### src/rtl/seg7_pkg.sv
// ---------------------------------------------------------------------------
// seg7_pkg
// Shared definitions for the clock display driver:
//   - digit index constants for the four multiplexed display positions
//   - 7-bit seven-segment glyphs, bit order {g,f,e,d,c,b,a}, active-high
//   - bcd2_t, a two-digit BCD field {tens, ones}
// ---------------------------------------------------------------------------
package seg7_pkg;

    // Display positions; index 0 is the rightmost digit.
    localparam logic [1:0] DIG_MIN_ONES = 2'd0;
    localparam logic [1:0] DIG_MIN_TENS = 2'd1;
    localparam logic [1:0] DIG_HR_ONES  = 2'd2;
    localparam logic [1:0] DIG_HR_TENS  = 2'd3;

    // Glyphs, active-high; polarity is applied at the output registers.
    localparam logic [6:0] GLYPH_0    = 7'h3F;
    localparam logic [6:0] GLYPH_1    = 7'h06;
    localparam logic [6:0] GLYPH_2    = 7'h5B;
    localparam logic [6:0] GLYPH_3    = 7'h4F;
    localparam logic [6:0] GLYPH_4    = 7'h66;
    localparam logic [6:0] GLYPH_5    = 7'h6D;
    localparam logic [6:0] GLYPH_6    = 7'h7D;
    localparam logic [6:0] GLYPH_7    = 7'h07;
    localparam logic [6:0] GLYPH_8    = 7'h7F;
    localparam logic [6:0] GLYPH_9    = 7'h6F;
    localparam logic [6:0] GLYPH_DASH = 7'h40;
    localparam logic [6:0] GLYPH_OFF  = 7'h00;

    typedef struct packed {
        logic [3:0] tens;
        logic [3:0] ones;
    } bcd2_t;

endpackage

### src/rtl/clock_display_driver_if.sv
// ---------------------------------------------------------------------------
// clock_display_driver_if
// Bundles the strobe/level inputs and the time/display outputs of the clock
// display driver.
//   master : drives sec_tick, inc_min, inc_hour, blank; observes outputs
//   slave  : the driver itself
// Signals:
//   sec_tick, inc_min, inc_hour : one-cycle strobes
//   blank                       : level, 1 = all digits dark
//   hours_bcd/minutes_bcd/seconds_bcd : BCD {tens, ones}
//   an[3:0], seg[6:0] {g..a}, dp : display pins, polarity set by the driver
// ---------------------------------------------------------------------------
interface clock_display_driver_if;
    import seg7_pkg::*;

    logic       sec_tick;
    logic       inc_min;
    logic       inc_hour;
    logic       blank;
    bcd2_t      hours_bcd;
    bcd2_t      minutes_bcd;
    bcd2_t      seconds_bcd;
    logic [3:0] an;
    logic [6:0] seg;
    logic       dp;

    modport master (
        output sec_tick, inc_min, inc_hour, blank,
        input  hours_bcd, minutes_bcd, seconds_bcd, an, seg, dp
    );

    modport slave (
        input  sec_tick, inc_min, inc_hour, blank,
        output hours_bcd, minutes_bcd, seconds_bcd, an, seg, dp
    );

endinterface

### src/rtl/seg7_decoder.sv
// ---------------------------------------------------------------------------
// seg7_decoder
// Purely combinational BCD nibble to seven-segment glyph, active-high.
//   digit_i[3:0] : BCD value; non-BCD codes (unreachable) show a dash
//   blank_i      : 1 = all segments off
//   glyph_o[6:0] : {g,f,e,d,c,b,a}
// ---------------------------------------------------------------------------
module seg7_decoder
    import seg7_pkg::*;
(
    input  logic [3:0] digit_i,
    input  logic       blank_i,
    output logic [6:0] glyph_o
);

    // Nibble to glyph lookup with blanking override.
    always_comb begin
        glyph_o = GLYPH_OFF;
        if (blank_i) begin
            glyph_o = GLYPH_OFF;
        end else begin
            case (digit_i)
                4'd0:    glyph_o = GLYPH_0;
                4'd1:    glyph_o = GLYPH_1;
                4'd2:    glyph_o = GLYPH_2;
                4'd3:    glyph_o = GLYPH_3;
                4'd4:    glyph_o = GLYPH_4;
                4'd5:    glyph_o = GLYPH_5;
                4'd6:    glyph_o = GLYPH_6;
                4'd7:    glyph_o = GLYPH_7;
                4'd8:    glyph_o = GLYPH_8;
                4'd9:    glyph_o = GLYPH_9;
                default: glyph_o = GLYPH_DASH;
            endcase
        end
    end

endmodule

### src/rtl/clock_display_driver.sv
// ---------------------------------------------------------------------------
// clock_display_driver
// Time-of-day keeper (BCD HH:MM:SS) advanced by a once-per-second strobe and
// settable with minute/hour increment strobes, plus a 4-digit multiplexed
// seven-segment driver showing HH.MM with the hours-ones DP as a blinking
// colon.
// Parameters:
//   SCAN_DIV       : clk cycles each digit is lit (>= 2)
//   MODE_24H       : 1 = hours 00-23, 0 = hours 01-12
//   SEG_ACTIVE_LOW : 1 = an/seg/dp active-low
// Ports:
//   clk   : system clock
//   rst_n : asynchronous active-low reset
//   bus   : strobes/blank in, time fields and display pins out
// ---------------------------------------------------------------------------
module clock_display_driver
    import seg7_pkg::*;
#(
    parameter int SCAN_DIV       = 12500,
    parameter bit MODE_24H       = 1'b1,
    parameter bit SEG_ACTIVE_LOW = 1'b1
) (
    input  logic                   clk,
    input  logic                   rst_n,
    clock_display_driver_if.slave  bus
);

    localparam int          CNT_W    = $clog2(SCAN_DIV);
    localparam logic [CNT_W-1:0] CNT_LAST = CNT_W'(SCAN_DIV - 1);
    localparam logic [CNT_W-1:0] CNT_ZERO = {CNT_W{1'b0}};

    localparam bcd2_t ZERO_BCD = bcd2_t'(8'h00);
    localparam bcd2_t MAX59    = bcd2_t'(8'h59);
    localparam bcd2_t HR_MAX   = MODE_24H ? bcd2_t'(8'h23) : bcd2_t'(8'h12);
    localparam bcd2_t HR_MIN   = MODE_24H ? bcd2_t'(8'h00) : bcd2_t'(8'h01);
    localparam bcd2_t HR_RESET = MODE_24H ? bcd2_t'(8'h00) : bcd2_t'(8'h12);

    // Inactive levels of the display pins.
    localparam logic [3:0] AN_OFF  = SEG_ACTIVE_LOW ? 4'hF  : 4'h0;
    localparam logic [6:0] SEG_OFF = SEG_ACTIVE_LOW ? 7'h7F : 7'h00;
    localparam logic       DP_OFF  = SEG_ACTIVE_LOW ? 1'b1  : 1'b0;

    // Increment a two-digit BCD field; at max_v it wraps to min_v.
    function automatic bcd2_t bcd_inc(input bcd2_t v, input bcd2_t max_v,
                                      input bcd2_t min_v);
        bcd2_t r;
        if (v == max_v) begin
            r = min_v;
        end else if (v.ones >= 4'd9) begin
            r.tens = v.tens + 4'd1;
            r.ones = 4'd0;
        end else begin
            r.tens = v.tens;
            r.ones = v.ones + 4'd1;
        end
        return r;
    endfunction

    bcd2_t            hr_q, hr_d;
    bcd2_t            min_q, min_d;
    bcd2_t            sec_q, sec_d;
    logic [CNT_W-1:0] scan_cnt_q, scan_cnt_d;
    logic [1:0]       dig_q, dig_d;
    logic [3:0]       an_q, an_d;
    logic [6:0]       seg_q, seg_d;
    logic             dp_q, dp_d;

    logic             scan_term_s;
    logic [3:0]       digit_nib_s;
    logic             lead_zero_s;
    logic [6:0]       glyph_s;
    logic [3:0]       an_act_s;
    logic             dp_act_s;

    // Timekeeping: set strobes take priority and discard a same-cycle tick.
    always_comb begin
        hr_d  = hr_q;
        min_d = min_q;
        sec_d = sec_q;
        if (bus.inc_min || bus.inc_hour) begin
            if (bus.inc_min) begin
                min_d = bcd_inc(min_q, MAX59, ZERO_BCD);
                sec_d = ZERO_BCD;
            end else begin
                min_d = min_q;
                sec_d = sec_q;
            end
            if (bus.inc_hour) begin
                hr_d = bcd_inc(hr_q, HR_MAX, HR_MIN);
            end else begin
                hr_d = hr_q;
            end
        end else if (bus.sec_tick) begin
            sec_d = bcd_inc(sec_q, MAX59, ZERO_BCD);
            if (sec_q == MAX59) begin
                min_d = bcd_inc(min_q, MAX59, ZERO_BCD);
                if (min_q == MAX59) begin
                    hr_d = bcd_inc(hr_q, HR_MAX, HR_MIN);
                end else begin
                    hr_d = hr_q;
                end
            end else begin
                min_d = min_q;
                hr_d  = hr_q;
            end
        end else begin
            hr_d  = hr_q;
            min_d = min_q;
            sec_d = sec_q;
        end
    end

    // Scan timing: dwell counter and digit index.
    always_comb begin
        scan_term_s = (scan_cnt_q == CNT_LAST);
        if (scan_term_s) begin
            scan_cnt_d = CNT_ZERO;
            dig_d      = dig_q + 2'd1;
        end else begin
            scan_cnt_d = scan_cnt_q + CNT_W'(1);
            dig_d      = dig_q;
        end
    end

    // Select the nibble shown at the current digit position.
    always_comb begin
        digit_nib_s = 4'd0;
        case (dig_q)
            DIG_MIN_ONES: digit_nib_s = min_q.ones;
            DIG_MIN_TENS: digit_nib_s = min_q.tens;
            DIG_HR_ONES:  digit_nib_s = hr_q.ones;
            DIG_HR_TENS:  digit_nib_s = hr_q.tens;
            default:      digit_nib_s = 4'd0;
        endcase
    end

    // In 12h mode a zero hours-tens digit is dark, but its anode still scans.
    assign lead_zero_s = (MODE_24H == 1'b0) && (dig_q == DIG_HR_TENS) &&
                         (hr_q.tens == 4'd0);

    seg7_decoder u_dec (
        .digit_i (digit_nib_s),
        .blank_i (lead_zero_s || bus.blank),
        .glyph_o (glyph_s)
    );

    // Active-high pin values before polarity; colon lit on even seconds.
    always_comb begin
        an_act_s = 4'b0000;
        dp_act_s = 1'b0;
        if (bus.blank) begin
            an_act_s = 4'b0000;
            dp_act_s = 1'b0;
        end else begin
            an_act_s = 4'b0001 << dig_q;
            dp_act_s = (dig_q == DIG_HR_ONES) && (sec_q.ones[0] == 1'b0);
        end
        an_d  = SEG_ACTIVE_LOW ? ~an_act_s : an_act_s;
        seg_d = SEG_ACTIVE_LOW ? ~glyph_s  : glyph_s;
        dp_d  = SEG_ACTIVE_LOW ? ~dp_act_s : dp_act_s;
    end

    // State and output registers.
    always_ff @(posedge clk or negedge rst_n) begin
        if (!rst_n) begin
            hr_q       <= HR_RESET;
            min_q      <= ZERO_BCD;
            sec_q      <= ZERO_BCD;
            scan_cnt_q <= CNT_ZERO;
            dig_q      <= 2'd0;
            an_q       <= AN_OFF;
            seg_q      <= SEG_OFF;
            dp_q       <= DP_OFF;
        end else begin
            hr_q       <= hr_d;
            min_q      <= min_d;
            sec_q      <= sec_d;
            scan_cnt_q <= scan_cnt_d;
            dig_q      <= dig_d;
            an_q       <= an_d;
            seg_q      <= seg_d;
            dp_q       <= dp_d;
        end
    end

    assign bus.hours_bcd   = hr_q;
    assign bus.minutes_bcd = min_q;
    assign bus.seconds_bcd = sec_q;
    assign bus.an          = an_q;
    assign bus.seg         = seg_q;
    assign bus.dp          = dp_q;

endmodule

### src/flat_wrapper.sv
// flat-port wrapper written by rule: the top's interface ports become plain ports
module clock_display_driver_flat import seg7_pkg::*;
#(
    parameter int SCAN_DIV       = 12500,
    parameter bit MODE_24H       = 1'b1,
    parameter bit SEG_ACTIVE_LOW = 1'b1
)
  (clk, rst_n, bus_sec_tick, bus_inc_min, bus_inc_hour, bus_blank, bus_hours_bcd, bus_minutes_bcd, bus_seconds_bcd, bus_an, bus_seg, bus_dp);
  clock_display_driver_if bus_i ();
  input  logic clk;
  input  logic rst_n;
  input wire logic [$bits(bus_i.sec_tick)-1:0] bus_sec_tick;
  input wire logic [$bits(bus_i.inc_min)-1:0] bus_inc_min;
  input wire logic [$bits(bus_i.inc_hour)-1:0] bus_inc_hour;
  input wire logic [$bits(bus_i.blank)-1:0] bus_blank;
  output wire logic [$bits(bus_i.hours_bcd)-1:0] bus_hours_bcd;
  output wire logic [$bits(bus_i.minutes_bcd)-1:0] bus_minutes_bcd;
  output wire logic [$bits(bus_i.seconds_bcd)-1:0] bus_seconds_bcd;
  output wire logic [$bits(bus_i.an)-1:0] bus_an;
  output wire logic [$bits(bus_i.seg)-1:0] bus_seg;
  output wire logic [$bits(bus_i.dp)-1:0] bus_dp;
  assign bus_i.sec_tick = bus_sec_tick;
  assign bus_i.inc_min = bus_inc_min;
  assign bus_i.inc_hour = bus_inc_hour;
  assign bus_i.blank = bus_blank;
  assign bus_hours_bcd = bus_i.hours_bcd;
  assign bus_minutes_bcd = bus_i.minutes_bcd;
  assign bus_seconds_bcd = bus_i.seconds_bcd;
  assign bus_an = bus_i.an;
  assign bus_seg = bus_i.seg;
  assign bus_dp = bus_i.dp;
  clock_display_driver #(.SCAN_DIV(SCAN_DIV), .MODE_24H(MODE_24H), .SEG_ACTIVE_LOW(SEG_ACTIVE_LOW)) u_core (.clk(clk), .rst_n(rst_n), .bus(bus_i));
endmodule
### config.mk
export PLATFORM = ihp-sg13g2
export DESIGN_NAME = clock_display_driver_flat
export DESIGN_NICKNAME = d
export VERILOG_FILES = /design/src/rtl/seg7_pkg.sv /design/src/rtl/clock_display_driver_if.sv /design/src/rtl/seg7_decoder.sv /design/src/rtl/clock_display_driver.sv /design/src/flat_wrapper.sv
export SDC_FILE = /design/constraint.sdc
export NUM_CORES = 1
export LEC_CHECK = 0
export BUFFER_PORTS_ARGS = -buffer_cell sg13g2_buf_4
export CAP_MARGIN = 15
export CORE_ASPECT_RATIO = 0.9
export CORE_MARGIN = 20
export CORE_UTILIZATION = 63
export CTS_BUF_LIST = sg13g2_buf_8
export DETAILED_ROUTE_END_ITERATION = 12
export PLACE_DENSITY = 0.95
export SLEW_MARGIN = 0
export SYNTH_ARGS = -nofsm -noshare
export SYNTH_HDL_FRONTEND = slang
export SYNTH_SLANG_ARGS = --single-unit
### constraint.sdc
create_clock -name clk -period 3.4 [get_ports clk]
set_input_delay 0.51 -clock clk [delete_from_list [all_inputs] [get_ports clk]]
set_output_delay 0.51 -clock clk [all_outputs]
set_load 0.05 [all_outputs]
* Word level (Yosys, flattened, before mapping)
Memory sizes are Yosys's and may differ from the RTL's.
Index checks and enable logic that the tools add are counted.
** Storage, ports and cells
- Register bits after elaboration :: 52
- Memory bits (read-only) :: 112
- Bits of input ports :: 6
- Output and inout bits :: 36
- Logic and storage cells :: 71
- Memories :: 1
** Cells by class
- Add/subtract/negate cells :: 8
- $lt $le $gt $ge :: 3
- Eq/ne operators :: 9
- Shift-type cells :: 1
- Muxes and demuxes :: 23
- Bitwise gates (word level) :: 4
- Reduce and logical (&&, ||, !) cells :: 11
** Memories
- (no name shown) :: words 16, bits a word 7, rd ports 1, clocked after memory_dff 0, write ports 0, line seg7_decoder.sv:22 : case (digit_i)
** Operators with widths (count)
- $mux 8 :: 18
- $add 4x1->4 const B :: 6
- $eq 8x7->1 const B :: 2
- $pmux 4 s4 :: 1
- $add 14x1->14 const B :: 1
- $eq 14x14->1 const B :: 1
- $mux 14 :: 1
- $ge 4x4->1 const B :: 3
- $eq 8x6->1 const B :: 1
- $mux 7 :: 1
- $not 7->7 :: 1
- $reduce_and 3->1 :: 2
- $reduce_bool 2->1 :: 3
- $eq 2x2->1 const B :: 2
- $mux 4 :: 1
- $ne 2x2->1 const B :: 2
- $not 4->4 :: 1
- $reduce_and 4->1 :: 1
- $shl 1x2->4 const A :: 1
- $reduce_bool 3->1 :: 1
- $add 2x1->2 const B :: 1
- $eq 2x1->1 const B :: 1
- $logic_not 2->1 :: 1
- $not 1->1 :: 2
- 4 further kinds :: 4

* Depth between registers and ports, before layout
Gate-level depths: netlist (run 1).
- Depth after elaboration :: 7
- Mapped depth :: 7
- Gate-level depth less buffers :: 5

* By module
A second synthesis (run 1) with hierarchy kept.
** Second synthesis, totals
- Cell total of the unflattened synthesis :: 272
- Area, all modules :: 4869.8 µm²
** Modules (own cells, without submodules)
- clock_display_driver :: instances 1, cells an instance 242, area an instance 4530.5 µm², sequential area each 2547.4 µm²
- seg7_decoder :: instances 1, cells an instance 30, area an instance 339.3 µm², sequential area each 0.0 µm²

* Worst setup path after synthesis (run 1)
No wires, ideal clock.
- Kind :: input -> register
- Start :: input bus_inc_hour
- End :: register u_core.sec_q, in the netlist u_core.bus.seconds_bcd[7]
- Setup time :: 124 ps
- Arrival :: 1201 ps
- Data required time :: 3276 ps
- Slack :: 2075 ps
- Stages :: 5
- Buffers on the path :: 0
- Cell sequence :: nand2b_1 -> nor3_1 -> and3_1 -> xnor2_1 -> nor2_1
** On the way
- Word-level cells in the longest chain between the ends :: 3
- Elaborated cells between the ends (all ways) :: 6
- Classes of those cells :: eq/ne: 1; mux: 1; reduce/logical: 4
** Ends and longest elaborated chain
- start: declaration :: line flat_wrapper.sv:14 : input wire logic [$bits(bus_i.inc_hour)-1:0] bus_inc_hour;
- $logic_or 1x1->1 (*) :: line clock_display_driver.sv:80 : if (bus.inc_min || bus.inc_hour) begin
- $ne 2x2->1 (no line) (tied with other cells)
- $reduce_and 3->1 (no line)
- end signal: assignment :: line clock_display_driver.sv:168 : sec_q <= ZERO_BCD;
- end signal: assignment :: line clock_display_driver.sv:177 : sec_q <= sec_d;
- end: declaration :: line clock_display_driver.sv:61 : bcd2_t sec_q, sec_d;
Mark *: on every way between the ends. The rest lies on a longest branch, timed or not.
A chain may end at the register's enable or synchronous reset.

* Worst setup path in the final report (run 1)
Same ends and word-level chain as after synthesis.

==> run_results.csv, run 1 <==
group,metric,value,unit
floorplan,ioPinCount,42,
synth,yosys.area.top_type,"dfrbpq_1",
grt,grt_pass1_wl,13700,microns
clock_tree,root_buffer,"buf_8",
timing,relSlewSlack,84.6,%
synth,synth.avg_cell_area,17.6,sq um
synth,synth.cell_area,4880,sq um
synth,syn_nets,283,
timing,fin_crit,1.38,ns
place,dp_hpwl,6610,microns
timing,setup_tns,0,ns
synth,yosys_register_bits,52,
min_path,holdCritStartpoint,"u_core.scan_cnt_q[0]",
critical_path,slowest_delay,0.35,ns
clock_tree,cts_setup_buffers,0,
critical_path,cp_slowest_cell,"nor3_1",
critical_path,worst_setup_path_start_kind,"input pin",
synth,synth.distinct_cells,33,
clock_tree,hold_buffers,0,
final_layout,stdcell_count,339,
place,place_inst,326,
critical_path,cp_max_fo,7,
flow_run,max_cap_viol_count,0,
synth,yosys_warnings,1,
clock_tree,clock_path_buffers,2,
floorplan,die_y,124,microns
critical_path,critical_path.reg2reg.startpoint,"u_core.bus.minutes_bcd[1]",
synth,synthCells,277,
critical_path,cp-end-kind,"flip-flop",
min_path,hp-class,"reg -> reg",
timing,fmax,725,MHz
floorplan,n_tap_cell,0,
floorplan,core_area,7320,sq um
timing,drv_fanout,0,
clock_tree,cts_made_buffers,9,
route,drt_wl_total,8370,microns
timing,clock_skew,0.00441,ns
route,via_count,2150,
floorplan,initial_core_util,66.7,%
min_path,hold-path-endpoint,"u_core.scan_cnt_q[0]",
clock_tree,cts_tree,"built",
grt,antenna_found_initial,0,
clock_tree,cts_sinks,52,
synth,netlist.area_leader.share,52.2,%
place,gp_congestion,0.491,
clock_tree,post_cts_resized,0,
min_path,holdPathStages,1,
route,antenna_left,0,
final_layout,nets,343,
timing,post-route-period-util,40.6,%
final_layout,area_delta_synth_final,17.0,%
final_layout,fin_util,78.1,%
status,status,"completed",
floorplan,placementRows,21,
timing,worst_slew_pin_slew,0.386,ns
critical_path,crit_family,"simple AND/OR/NAND/NOR gates",
timing,hold_viol_final,0,
place,post-place-ws,1.85,ns
timing,setup_viol,0,
critical_path,worst-path-buf-inv,1,
final_layout,layout-drive-gt1-share,16.8,%
critical_path,reg2reg_to,"u_core.bus.hours_bcd[5]",
route,routedWlPerCell,24.7,microns
synth,yosys_most_used_dff,"dfrbpq_1",
clock_tree,clkSlewWorstSetupHoldPaths,0.03,ns
timing,slew_violations,0,
route,routed_via_density,6.34,
timing,setup_ws,2.02,ns
grt,grt_start_max_net_pins,9,
synth,synth_area_leaders,"dfrbpq_1 (52%), nor2_1 (4.0%), xnor2_1 (3.9%)",
timing,rsz0062_at_grt,"no",
synth,seq_area_frac_synth,52.2,%
clock_tree,cts.htree.levels,3,
route,drt_iter0_drc,161,
critical_path,regToRegSetupSlack,2.05,ns
power,power_density,371,nW/um^2
floorplan,dieArea,16400,sq um
critical_path,cp_cell_sequence,"buf_4 -> nand2b_1 -> nor3_1 -> and3_1 -> xnor2_1 -> nor2_1",
route,drc_errors,0,
critical_path,cp.required,3.46,ns
grt,grt_usage,7.41,%
floorplan,dieWidth,133,microns
critical_path,reg2reg_depth,6,
route,drt_pass1_iterations,4,
grt,grt_pass1_vias,2138,
power,vdd.ir_drop.worst,3.57,mV
clock_tree,insertion_delay,0.17,ns
final_layout,n_antenna_cell,0,
place,io_buffer_count,41,
grt,overflow,0,
power,power.leakage,0.147,uW
critical_path,worstPathArrival,1.43,ns
critical_path,critPathKind,"in -> reg",
==> kinds of logic after synthesis <==
group,synth area share [%]
buf+inv,5.39
xor+xnor,7.44
mux,5.43
simple gates,21.5
compound gates,8.10
flops,52.2
==> metrics by stage <==
stage                     cell area, sq um  hold WS (ns)  total power, uW
after floorplan                       4880         0.269             1550
after global placement                5480         0.286             1760
after detailed placement              5480         0.300             1790
after CTS                             5710         0.307             2130
after global routing                  5710         0.324             2210
final                                 5710         0.310             2120
==> cells in the mapped netlist (all sizes together) (8+ instances only) <==
cell,instances
a21oi,16
buf,9
dfrbpq,52
inv,26
nand2,19
nand3,17
nand4,8
nor2,27
nor3,11
o21ai,15
xnor2,13
xor2,12
==> cell usage in the layout, fill, tap and decap left out, types with 5 or more instances in the layout <==
cell type	count
nand4_1	8
nand3_1	17
nor2_1	27
and2_1	5
nor2b_1	6
inv_1	30
buf_1	17
o21ai_1	15
a21oi_1	16
xnor2_1	13
nand2b_1	7
nand2_1	19
buf_8	9
buf_4	41
xor2_1	12
nor3_1	10
dfrbpq_1	52
==> layout make-up <==
type                    count  area, sq um
repair buffers             58          719
flip-flops and latches     52         2550
clock inverters             4         21.8
multi-input cells         190         2070
fillers                   257         1600
clock buffers               9          212
inverters                  26          142
==> worst reg2reg max path, stage delays in order, from the launching register on <==
cell and delay [ns]:
dfrbpq_1 0.24, or2_1 0.17, nor4_2 0.21, nand3_1 0.18, buf_1 0.17, a21o_1 0.14
mux2_1 0.11
==> worst max-delay path by stage <==
stage,startpoint,endpoint,slack [ns],cells after the start
finish,bus_inc_hour,u_core.bus.seconds_bcd[7],2.02,6
global route,u_core.bus.seconds_bcd[2],u_core.bus.minutes_bcd[6],1.93,6
CTS,bus_inc_hour,u_core.bus.seconds_bcd[7],2.04,6
detailed placement,bus_inc_hour,u_core.bus.seconds_bcd[7],1.85,6
global placement,bus_inc_hour,u_core.bus.seconds_bcd[7],1.91,6
floorplan,bus_inc_hour,u_core.bus.seconds_bcd[7],2.07,5
==> state kept, by name, summed over array words and instances, names as in the netlist <==
signal and cells:
u_core.scan_cnt_q 14, u_core.bus.hours_bcd 8, u_core.bus.minutes_bcd 8, u_core.bus.seconds_bcd 8, u_core.bus.seg 7, u_core.bus.an 4
u_core.dig_q 2, u_core.bus.dp 1
==> power breakdown <==
part	internal [uW]	total, uW	switching, uW
Clock	198	341	143
Sequential	998	1100	102
Combinational	264	677	413
Total	1460	2120	657
==> routing by layer <==
metal	track usage (%)	part of all wire (%)	wire [microns]
Metal5	0	0	0
Metal2	20.0	55	4560
Metal3	10.7	40	3380
Metal4	0	5.0	422
(Power assumes the default switching activity.)
==> run 2, diff against run 1 <==
--- a/config.mk
+++ b/config.mk
@@ -9,10 +9,10 @@
 export CAP_MARGIN = 15
 export CORE_ASPECT_RATIO = 0.9
 export CORE_MARGIN = 20
-export CORE_UTILIZATION = 63
+export CORE_UTILIZATION = 58
 export CTS_BUF_LIST = sg13g2_buf_8
 export DETAILED_ROUTE_END_ITERATION = 12
-export PLACE_DENSITY = 0.95
+export PLACE_DENSITY = 0.89
 export SLEW_MARGIN = 0
 export SYNTH_ARGS = -nofsm -noshare
 export SYNTH_HDL_FRONTEND = slang
==> constraint.sdc (replaced) <==
create_clock -name clk -period 1.4 [get_ports clk]
set_input_delay 0.21 -clock clk [delete_from_list [all_inputs] [get_ports clk]]
set_output_delay 0.21 -clock clk [all_outputs]
set_load 0.05 [all_outputs]
==> run 2 against run 1 <==
  * Die area grew 5.9%
  * Cell count grew 3.8%
  * Clock power grew 150%
  * Global-route usage shrank 0.49 points
  * Critical path type is now reg -> reg
  * Critical path depth shrank 1
==> run_results.csv, run 2 (same netlist as run 1, synthesis figures left out) <==
group,metric,value,unit
floorplan,placementRows,22,
grt,grt_pass1_wl,13300,microns
floorplan,initial_core_util,60.8,%
status,status,"completed",
grt,grt_pass1_vias,2115,
critical_path,startpoint,"u_core.bus.seconds_bcd[6]",
critical_path,crit_family,"simple AND/OR/NAND/NOR gates",
critical_path,reg2reg_to,"u_core.bus.hours_bcd[0]",
flow_run,max_cap_viol_count,0,
clock_tree,insertion_delay,0.17,ns
power,power.total,5180,uW
critical_path,slowest_delay,0.30,ns
final_layout,regArea,2550,sq um
critical_path,cp-end-kind,"flip-flop",
clock_tree,hold_buffers,0,
clock_tree,cts_setup_buffers,0,
final_layout,multi_input_area,2070,sq um
timing,slew_violations,0,
timing,setup_tns,0,ns
final_layout,fillers,341,
timing,post-route-period-util,91.1,%
place,dp_hpwl,6330,microns
critical_path,cp.required,1.45,ns
route,drt_wl_total,8250,microns
route,via_count,2154,
route,wl_metal2,4560,microns
final_layout,nets,356,
route,routedWlPerCell,23.4,microns
clock_tree,clkSlewWorstSetupHoldPaths,0.03,ns
final_layout,layout_commonest_cell,"dfrbpq_1",
critical_path,critical_path.reg2reg.startpoint,"u_core.bus.seconds_bcd[6]",
timing,fin_crit,1.28,ns
critical_path,worst-path-buf-inv,0,
power,power.leakage,0.179,uW
critical_path,cp_slowest_cell,"nand3_1",
grt,grt_usage,6.92,%
grt,antenna_found_initial,0,
floorplan,dieWidth,137,microns
critical_path,reg2reg_depth,5,
critical_path,worstPathArrival,1.32,ns
floorplan,ioPinCount,42,
route,drt_iter0_drc,159,
critical_path,worst_setup_path_start_kind,"flip-flop",
timing,relSlewSlack,89.4,%
clock_tree,cts_sinks,52,
power,pwr-share-clk,16.2,%
critical_path,regToRegSetupSlack,0.12,ns
critical_path,cp_num_cells,5,
final_layout,largest_register_ffs,14,
final_layout,final_cell_mix,"dfrbpq_1 (52), buf_4 (41), inv_1 (30)",
critical_path,cp_cell_sequence,"nand2b_1 -> nor4_2 -> nand3_1 -> a21o_1 -> o21ai_1",
final_layout,n_antenna_cell,0,
grt,grt_start_max_net_pins,9,
final_layout,fin_util,72.4,%
min_path,hp-class,"in -> reg",
clock_tree,cts_made_buffers,9,
route,antenna_left,0,
route,metal3WireLength,3350,microns
place,gp_congestion,0.487,
place,place_area,5570,sq um
timing,worst_slew_pin_slew,0.265,ns
clock_tree,post_cts_resized,0,
final_layout,regMostFlops,"u_core.scan_cnt_q",
route,drt_pass1_iterations,4,
floorplan,core_area,8020,sq um
clock_tree,root_buffer,"buf_8",
route,drc_errors,0,
route,dr_wl_metal4,341,microns
clock_tree,clock_path_buffers,2,
clock_tree,cts_tree,"built",
floorplan,die_y,127,microns
power,p_seq_share,50.6,%
power,p_int,3560,uW
final_layout,layout-drive-gt1-share,16.5,%
grt,overflow,0,
power,power_frac_comb,33.3,%
place,io_buffer_count,41,
power,power_density,892,nW/um^2
power,switching_share,31.3,%
timing,fmax,784,MHz
critical_path,endpoint,"u_core.bus.hours_bcd[0]",
timing,setup_viol,0,
route,routed_via_density,6.12,
timing,drv_fanout,0,
timing,clock_skew,0.00396,ns
power,power.switching,1620,uW
critical_path,critPathKind,"reg -> reg",
final_layout,area_delta_synth_final,19.0,%
clock_tree,cts.htree.levels,3,
floorplan,n_tap_cell,0,
timing,rsz0062_at_grt,"no",
floorplan,dieArea,17400,sq um
final_layout,postLayoutCellArea,5810,sq um
critical_path,cp_max_fo,7,
timing,hold_viol_final,0,
power,vdd.ir_drop.worst,6.59,mV
timing,fin_hold_ws,0.175,ns
## run 2: power groups by stage
stage	Clock, uW	Combinational, uW	Sequential [uW]
2_1_floorplan	0	780	2970
3_3_place_gp	0	1660	2630
3_5_place_dp	0	1720	2640
4_1_cts	858	1740	2620
5_1_grt	903	1850	2650
6_report	838	1720	2620
## run 2: cell type report
class / instances / area share, %
clock buffers: 9 / 3.66
flip-flops and latches: 52 / 43.9
inverters: 26 / 2.44
clock inverters: 4 / 0.375
multi-input cells: 190 / 35.6
repair buffers: 71 / 14.0
## run 2: how the worst min path moves through the flow
| stage | to | startpoint | depth (start not counted) | slack [ns] |
|---|---|---|---|---|
| 2_1_floorplan | u_core.scan_cnt_q[1] | u_core.scan_cnt_q[1] | 1 | 0.27 |
| 3_3_place_gp | u_core.scan_cnt_q[1] | u_core.scan_cnt_q[1] | 1 | 0.29 |
| 3_5_place_dp | u_core.scan_cnt_q[11] | u_core.scan_cnt_q[11] | 1 | 0.30 |
| 4_1_cts | u_core.bus.seg[0] | bus_blank | 2 | 0.17 |
| 5_1_grt | u_core.bus.seg[0] | bus_blank | 2 | 0.16 |
| 6_report | u_core.bus.seg[0] | bus_blank | 2 | 0.17 |
## run 2: worst register-to-register path, stage delays in order (launching register included)
cell	delay, ns
dfrbpq_1	0.23
nand2b_1	0.11
nor4_2	0.23
nand3_1	0.30
a21o_1	0.20
o21ai_1	0.09
## run 2: stage by stage
stage / cells / setup WS, ns
2_1_floorplan: 277 / 0.131
3_3_place_gp: 339 / 0.187
3_5_place_dp: 339 / 0.129
4_1_cts: 352 / 0.116
5_1_grt: 352 / 0.0143
6_report: 352 / 0.124
## run 2: routing by layer
metal   GRT usage, %  share of wire (%)
Metal2          19.3                 55
Metal3          9.52                 41
Metal4             0                4.1
Metal5             0                  0
